===== config.mk =====
export PLATFORM = ihp-sg13g2
export DESIGN_NAME = cube_scan_driver
export DESIGN_NICKNAME = d
export VERILOG_FILES = /design/src/rtl/cube_scan_driver.sv
export SDC_FILE = /design/constraint.sdc
export NUM_CORES = 2
export LEC_CHECK = 0
export BUFFER_PORTS_ARGS = -buffer_cell sg13g2_buf_1
export CAP_MARGIN = 30
export CORE_MARGIN = 20
export CORE_UTILIZATION = 52
export DETAILED_ROUTE_END_ITERATION = 6
export GPL_TIMING_DRIVEN = 0
export HOLD_SLACK_MARGIN = 0.15
export PLACE_DENSITY = 0.87
export REMOVE_ABC_BUFFERS = 1
export SKIP_LAST_GASP = 1
export SYNTH_ARGS = -nofsm -noshare
export SYNTH_HDL_FRONTEND = slang
export SYNTH_SLANG_ARGS = --single-unit

===== constraint.sdc =====
create_clock -name Clk -period 20.3 [get_ports Clk]
set_clock_uncertainty 0.05 [all_clocks]
set_input_delay 1.015 -clock Clk [delete_from_list [all_inputs] [get_ports Clk]]
set_output_delay 1.015 -clock Clk [all_outputs]
set_load 0.005 [all_outputs]

===== src/rtl/cube_scan_driver.sv =====
// rtl/cube_scan_driver.sv - layer-multiplexed cube scan driver with double-buffered frames
//
// Shows a SIDE x SIDE x SIDE cell cube one layer at a time. Each layer runs
// through SHIFT, LATCH, ON and BLANK:
//   SHIFT  serialise the layer's SIDE^2 column bits, highest column first
//   LATCH  pulse the latch strobe on the external column registers
//   ON     drive the layer for part of a fixed dwell window, set by Brightness
//   BLANK  hold every layer off before the next layer's columns change
// Frames are captured into a back buffer and only copied into the displayed
// front buffer at a frame boundary, so a layer never shows a mix of two frames.
//
// Ports:
//   Clk, Reset   system clock, asynchronous active-high reset
//   Cells        flat cell vector, cell (x,y,z) at bit z*SIDE^2 + y*SIDE + x
//   FrameValid   source has a frame on Cells; held until FrameAck
//   FrameAck     one-cycle pulse, frame taken into the back buffer
//   Brightness   on-time in steps of DWELL_CYCLES / 2^BRIGHT_W (0 = one step)
//   Enable       scan enable; dropping it finishes the current layer first
//   SerData      column serial data
//   SerClk       column shift clock
//   SerLatch     column register latch strobe
//   LayerEn      one-hot layer drive
//   LayerIdx     layer currently being shifted or displayed
//   FrameDone    one-cycle pulse after the last layer's blank completes

module cube_scan_driver #(
    parameter int SIDE         = 8,
    parameter int CLK_DIV      = 4,
    parameter int BLANK_CYCLES = 16,
    parameter int DWELL_CYCLES = 4096,
    parameter int BRIGHT_W     = 4,
    localparam int IDX_W       = (SIDE > 1) ? $clog2(SIDE) : 1
) (
    input  logic                        Clk,
    input  logic                        Reset,
    input  logic [SIDE*SIDE*SIDE-1:0]   Cells,
    input  logic                        FrameValid,
    output logic                        FrameAck,
    input  logic [BRIGHT_W-1:0]         Brightness,
    input  logic                        Enable,
    output logic                        SerData,
    output logic                        SerClk,
    output logic                        SerLatch,
    output logic [SIDE-1:0]             LayerEn,
    output logic [IDX_W-1:0]            LayerIdx,
    output logic                        FrameDone
);

    localparam int CELLS   = SIDE * SIDE * SIDE;
    localparam int COLS    = SIDE * SIDE;
    localparam int COL_W   = (COLS > 1) ? $clog2(COLS) : 1;
    // Length of one brightness step inside the dwell window.
    localparam int STEP    = DWELL_CYCLES / (1 << BRIGHT_W);
    // One shared cycle counter serves every timed state, so it must hold the
    // longest of them.
    localparam int CNT_MAX = (DWELL_CYCLES > BLANK_CYCLES)
                             ? ((DWELL_CYCLES > CLK_DIV) ? DWELL_CYCLES : CLK_DIV)
                             : ((BLANK_CYCLES > CLK_DIV) ? BLANK_CYCLES : CLK_DIV);
    localparam int CNT_W   = $clog2(CNT_MAX + 1);

    typedef enum logic [2:0] {
        S_IDLE,
        S_SHIFT,
        S_LATCH,
        S_ON,
        S_BLANK
    } state_t;

    state_t             state;
    state_t             state_nxt;

    logic [CNT_W-1:0]   cnt;
    logic               phase;          // current SerClk level while shifting
    logic [COL_W-1:0]   bit_idx;        // column being shifted, counts down
    logic [IDX_W-1:0]   z;
    logic [CNT_W-1:0]   on_limit;       // dwell cycles with the layer driven

    logic [CELLS-1:0]   front;
    logic [CELLS-1:0]   back;
    logic               pending;
    logic               frame_ack;
    logic               frame_done;

    logic [COLS-1:0]    layer_bits;

    logic               div_done;
    logic               shift_done;
    logic               latch_done;
    logic               dwell_done;
    logic               blank_done;
    logic               frame_end;
    logic               capture;
    logic               swap;

    assign div_done   = (cnt == CNT_W'(CLK_DIV - 1));
    assign shift_done = (state == S_SHIFT) && phase && div_done && (bit_idx == '0);
    assign latch_done = (state == S_LATCH) && div_done;
    assign dwell_done = (state == S_ON) && (cnt == CNT_W'(DWELL_CYCLES - 1));
    assign blank_done = (state == S_BLANK) && (cnt == CNT_W'(BLANK_CYCLES - 1));
    assign frame_end  = blank_done && (z == IDX_W'(SIDE - 1));

    // Capture is refused while a frame is pending, which also covers the
    // capture-and-swap cycle: the swap takes the old back buffer and the
    // source keeps FrameValid up until a later cycle acknowledges it.
    assign capture    = FrameValid && !pending;
    assign swap       = pending && (((state == S_IDLE) && Enable) || frame_end);

    assign layer_bits = front[z*COLS +: COLS];

    // ------------------------------------------------------------------
    // State register
    // ------------------------------------------------------------------
    always_ff @(posedge Clk or posedge Reset) begin
        if (Reset) begin
            state <= S_IDLE;
        end else begin
            state <= state_nxt;
        end
    end

    // ------------------------------------------------------------------
    // Next-state logic
    // ------------------------------------------------------------------
    always_comb begin
        state_nxt = state;
        case (state)
            S_IDLE:  if (Enable)     state_nxt = S_SHIFT;
            S_SHIFT: if (shift_done) state_nxt = S_LATCH;
            S_LATCH: if (latch_done) state_nxt = S_ON;
            S_ON:    if (dwell_done) state_nxt = S_BLANK;
            S_BLANK: if (blank_done) state_nxt = Enable ? S_SHIFT : S_IDLE;
            default:                 state_nxt = S_IDLE;
        endcase
    end

    // ------------------------------------------------------------------
    // Output logic
    // ------------------------------------------------------------------
    always_comb begin
        SerClk   = 1'b0;
        SerData  = 1'b0;
        SerLatch = 1'b0;
        LayerEn  = '0;
        case (state)
            S_SHIFT: begin
                SerClk  = phase;
                // bit_idx only moves on the high->low transition, so data is
                // stable for the whole bit and changes with the clock low.
                SerData = layer_bits[bit_idx];
            end
            S_LATCH: SerLatch = 1'b1;
            S_ON: begin
                if (cnt < on_limit) begin
                    LayerEn[z] = 1'b1;
                end
            end
            default: ;
        endcase
    end

    assign LayerIdx  = z;
    assign FrameAck  = frame_ack;
    assign FrameDone = frame_done;

    // ------------------------------------------------------------------
    // Scan timing
    // ------------------------------------------------------------------
    always_ff @(posedge Clk or posedge Reset) begin
        if (Reset) begin
            cnt      <= '0;
            phase    <= 1'b0;
            bit_idx  <= COL_W'(COLS - 1);
            z        <= '0;
            on_limit <= '0;
        end else begin
            // Every state starts its count from zero; in SHIFT the counter
            // restarts on each SerClk half-period.
            if ((state_nxt != state) || (state == S_IDLE)) begin
                cnt <= '0;
            end else if ((state == S_SHIFT) && div_done) begin
                cnt <= '0;
            end else begin
                cnt <= cnt + CNT_W'(1);
            end

            if (state != S_SHIFT) begin
                phase <= 1'b0;
            end else if (div_done) begin
                phase <= ~phase;
            end

            if (state != S_SHIFT) begin
                bit_idx <= COL_W'(COLS - 1);
            end else if (div_done && phase) begin
                bit_idx <= bit_idx - COL_W'(1);
            end

            // Dropping Enable always restarts the next scan at layer 0.
            if (blank_done) begin
                if (!Enable || (z == IDX_W'(SIDE - 1))) begin
                    z <= '0;
                end else begin
                    z <= z + IDX_W'(1);
                end
            end

            // Brightness is frozen for the whole on-window of a layer.
            if (latch_done) begin
                on_limit <= CNT_W'((int'(Brightness) + 1) * STEP);
            end
        end
    end

    // ------------------------------------------------------------------
    // Frame buffers and handshake
    // ------------------------------------------------------------------
    always_ff @(posedge Clk or posedge Reset) begin
        if (Reset) begin
            front      <= '0;
            back       <= '0;
            pending    <= 1'b0;
            frame_ack  <= 1'b0;
            frame_done <= 1'b0;
        end else begin
            if (capture) begin
                back <= Cells;
            end
            if (swap) begin
                front <= back;
            end

            if (swap) begin
                pending <= 1'b0;
            end else if (capture) begin
                pending <= 1'b1;
            end

            frame_ack  <= capture;
            frame_done <= frame_end;
        end
    end

endmodule


-- Word level (Yosys, flattened, before mapping)
Index checks and enable logic that the tools add are counted.
- register bits: 1058
- input bits: 520
- output and inout port bits: 16
- word-level logic and storage cells: 79
- $add $sub $neg: 4
- magnitude comparators: 4
- equal/unequal tests: 10
- shift-type cells: 1
- muxes and demuxes: 25
- bitwise gates (word level): 1
- reductions and logical operators: 23
- operator list (kind ; number):
    $shiftx 512x10->64 ; 1
    $mux 13 ; 2
    $mux 3 ; 6
    $mux 8 ; 2
    $pmux 3 s5 ; 1
    $add 13x1->13 const B ; 1
    $eq 13x12->1 const B ; 1
    $eq 13x2->1 const B ; 1
    $eq 13x4->1 const B ; 1
    $logic_and 1x1->1 ; 13
    $lt 13x13->1 ; 1
    $mux 6 ; 2
    $mux 1 ; 10
    $lt 6x7->1 const B ; 1
    $bmux 1 s6 ; 1
    $eq 3x2->1 const B ; 2
    $eq 3x3->1 const B ; 2
    $logic_not 6->1 ; 1
    $reduce_bool 2->1 ; 3
    $sub 6x1->6 const B ; 1
    $add 4x1->5 const B ; 1
    $lt 3x4->1 const B ; 1
    $add 3x1->3 const B ; 1
    $demux 1 s3 ; 1
    8 further kinds ; 11

-- Depth between registers and ports, before layout
- word-level depth: 9
- gate-level depth with buffers: 13

-- Worst setup path after synthesis
Ideal clock, no wire load.
- kind: register to output
- from: register z[1] (netlist: LayerIdx[1])
- to: output SerData
- data arrival time: 1.506 ns
- required time: 19.235 ns
- path slack: 17.729 ns
- stages on the path, launching flop included: 11
- buffers on the path: 4
- cell sequence: dfrbpq_1 > buf_2 > buf_2 > buf_2 > buf_2 > mux2_1 > a221oi_1 > nand3b_1 > nand3_1 > a221oi_1 > a21o_1
- cells in the longest elaborated chain, start to end: 4
- RTL lines (what ; RTL line ; source):
    start: declaration ; 75 ; logic [IDX_W-1:0] z;
    start signal: assignment ; 203 ; z <= z + IDX_W'(1);
    $shiftx 512x10->64 ; 108 ; assign layer_bits = front[z*COLS +: COLS];
    $bmux 1 s6 ; 149 ; SerData = layer_bits[bit_idx];
    $mux 1 (not written as such) ; 149 ;
    $mux 1 ; 144 ; case (state)
    end: declaration ; 41 ; output logic SerData,
No other way between the ends. The select of a mux whose other input is x is not followed.

-- Final worst setup path
Ends and elaborated chain as after synthesis.

==> results.json <==
{
  "pwr-share-comb": 0.027,
  "failed_checks": "max-fanout violations",
  "postRouteAntennaNets": 0,
  "min_from": "on_limit[11]",
  "use_metal4": 0.002575,
  "grt_setup_unrepaired": "false",
  "grt_max_degree": 17,
  "hold_viol_final": 0,
  "initial_core_util": 0.5287,
  "tritoncts": "done",
  "clkSinkCount": 1058,
  "instances_no_fill": 3942,
  "drt-initial-drc-count": 1547,
  "max_freq_mhz": 190.5,
  "io_buffer_count": 535,
  "pin_count": 536,
  "setup.worst_path.class": "flop to output pin",
  "reg2reg_slack_ns": 16.88,
  "ys_seq_elements": 1058,
  "die_h_um": 435.5,
  "drt-pass1-iter-count": 5,
  "cp-start-kind": "flop",
  "via_count": 27750,
  "antenna_found_initial": 3,
  "hold_path_end": "on_limit[11]",
  "clk_pin_slew_worst_paths_ns": 0.02,
  "p_switching_uw": 760.2,
  "rows": 103,
  "pwr-share-clk": 0.388,
  "critPathMaxStageDelay_ns": 0.44,
  "finalSetupViolCount": 0,
  "syn-cell-area_mm2": 0.08132,
  "worst_pin_slew_ns": 0.6339,
  "drv_fanout": 1,
  "cp_max_fo": 8,
  "final_max_slew_viol_count": 0,
  "placed_cells": 3754,
  "htree_num_levels": 5,
  "areaGrowthSynthToFinish_pct": 17.22,
  "overflow": 0,
  "p_sw_frac": 0.1476,
  "drt-wirelength-per-cell_um": 46.80,
  "ff2ff_path_depth": 12,
  "die_area_mm2": 0.1896,
  "path_cells": "buf_1, buf_1, buf_1, inv_1, buf_1, buf_1, buf_1, a221oi_1, a21o_1, a221oi_1, nand3b_1, nand3_1, a221oi_1, a21o_1, buf_1",
  "cts.path.max_buffers": 4,
  "p_per_area_mw_per_mm2": 54.01,
  "worstHoldPathCells": 2,
  "grt_pass1_vias": 29910,
  "p_int_uw": 4384,
  "worstPathArrival_ns": 4.18,
  "p_leak_uw": 4.471,
  "final_core_util": 0.6198,
  "slowest_stage": "buf_1",
  "diodes": 0,
  "r2r_start": "LayerIdx[2]",
  "ctsRootBufferMaster": "buf_16",
  "worst_r2r_endpoint": "front[13]",
  "max-cap-violations": 0,
  "final.setup.tns_ns": 0,
  "cts_made_buffers": 182,
  "postSynthCellCount": 2938,
  "min_path_type": "flop to flop",
  "cts_hold_buffers": 0,
  "seq_area_frac_synth": 0.6374,
  "tapCellCount": 0,
  "track_usage": 0.1228,
  "status": "complete, but fails checks",
  "metal2_usage": 0.2928,
  "avgSynthCellArea_um2": 27.68,
  "vdd_drop_max_uv": 730.3,
  "die_width_um": 435.5,
  "cts_setup_buffers": 0,
  "dpl.hpwl_mm": 140.7,
  "cp-startpoint": "LayerIdx[1]",
  "cts.repair.resized": 0,
  "relSlewSlack": 0.7472,
  "min_period_ns": 5.249,
  "route.detailed.drc": 0,
  "cpMostUsedCell": "buf_1",
  "seqPwrFrac": 0.584,
  "nets": 4458,
  "clock_latency_ns": 0.40,
  "period_share": 0.2586,
  "required_ns": 19.24,
  "grt_use_metal3": 0.2040,
  "grt_pass1_wl_mm": 261.2,
  "yosys_warnings": 1,
  "core-area_mm2": 0.1538,
  "cp-end-kind": "output pin",
  "grt-busiest-layer": "Metal2",
  "layout-drive-gt1-share": 0.05074,
  "ys_types": 33,
  "gp_congestion": 0.5667,
  "wl_mm": 184.5,
  "via_per_inst": 7.039
}
[cell usage in the layout, fill, tap and decap left out, drive strengths merged]
master / instances
or3: 2
dfrbpq: 1058
nand2b: 19
nand3b: 6
inv: 18
nand3: 24
o21ai: 59
a221oi: 39
xor2: 7
xnor2: 13
a22oi: 49
or4: 1
and2: 14
nor2: 58
a21o: 14
mux4: 66
and3: 2
a21oi: 48
and4: 3
nor3: 12
nor2b: 22
buf: 1223
nand2: 44
or2: 6
nand4: 10
nor4: 9
mux2: 1116
[flip-flops by register name, summed over array words and instances, names as in the netlist]
name / flops
front: 512
cnt: 13
pending: 1
on_limit: 5
state: 3
bit_idx: 6
FrameDone: 1
back: 512
LayerIdx: 3
phase: 1
FrameAck: 1
[cell type report]
class | instances | area, um^2
clock buffers | 188 | 8528
fillers | 6569 | 58480
inverters | 18 | 97.98
multi-input cells | 1643 | 27360
flip-flops and latches | 1058 | 51830
repair buffers | 1035 | 7512
[critical path, delay by kind of cell, from the launching register on]
kind            cells  cell delay, ns
simple gates        2            0.25
compound gates      5            0.99
flops               1            0.27
buf+inv             8            2.26
[Yosys cell counts (all sizes together)]
cell type  number  area (um^2)
mux2         1116        20250
dfrbpq       1058        51830
buf           219         2036
mux4           66         2515
o21ai          59        535.2
nor2           58        460.9
a22oi          49        531.6
a21oi          48        435.5
nand2          44        319.3
a221oi         39        566.1
nand3          24        217.7
nor2b          22        199.6
nand2b         19        172.4
inv            18        97.98
a21o           14        177.8
and2           14        127.0
xnor2          13        188.7
nor3           12        108.9
nand4          10        108.9
nor4            9        97.98
xor2            7        101.6
nand3b          6        76.20
or2             6        54.43
and4            3        43.55
and3            2        25.40
or3             2        25.40
or4             1        14.52
[stage by stage]
step | setup slack, ns | area (um^2) | hold WS (ns) | total power, uW
floorplan | 0.3178 | 79280 | 0.2123 | 3275
global placement | -9.242 | 83170 | 0.2245 | 3391
detailed placement | 15.39 | 86800 | 0.2320 | 3163
CTS | 14.92 | 95320 | 0.2385 | 5145
global route | 14.66 | 95320 | 0.2526 | 5238
finish | 15.05 | 95320 | 0.2359 | 5149
[cell families after synthesis]
family,after synthesis,synth area share
XOR/XNOR,20,0.003570
multiplexers,1182,0.2800
buffers and inverters,237,0.02624
flip-flops,1058,0.6374
AO/OA/AOI/OAI,209,0.02762
AND/OR/NAND/NOR,232,0.02524
[power by group through the flow]
stage | logic [uW] | registers (uW) | clock network, uW
2_1_floorplan | 82.5 | 3190 | 0
3_3_place_gp | 122 | 3270 | 0
3_5_place_dp | 137 | 3030 | 0
4_1_cts | 141 | 3010 | 2000
5_1_grt | 153 | 3010 | 2070
6_report | 141 | 3010 | 2000
[layer usage]
| metal | vias to the layer above | wire [um] |
|---|---|---|
| Metal1 | 13660 | - |
| Metal3 | 572 | 85540 |
| Metal2 | 13490 | 94250 |
| Metal4 | 20 | 4514 |
| Metal5 | - | 175 |
[how the worst max path moves through the flow]
stage | endpoint | cells past startpoint
2_1_floorplan | front[0] | 4
3_3_place_gp | front[469] | 4
3_5_place_dp | SerData | 15
4_1_cts | SerData | 15
5_1_grt | SerData | 15
6_report | SerData | 15
Power figures use the tool's default switching activity.
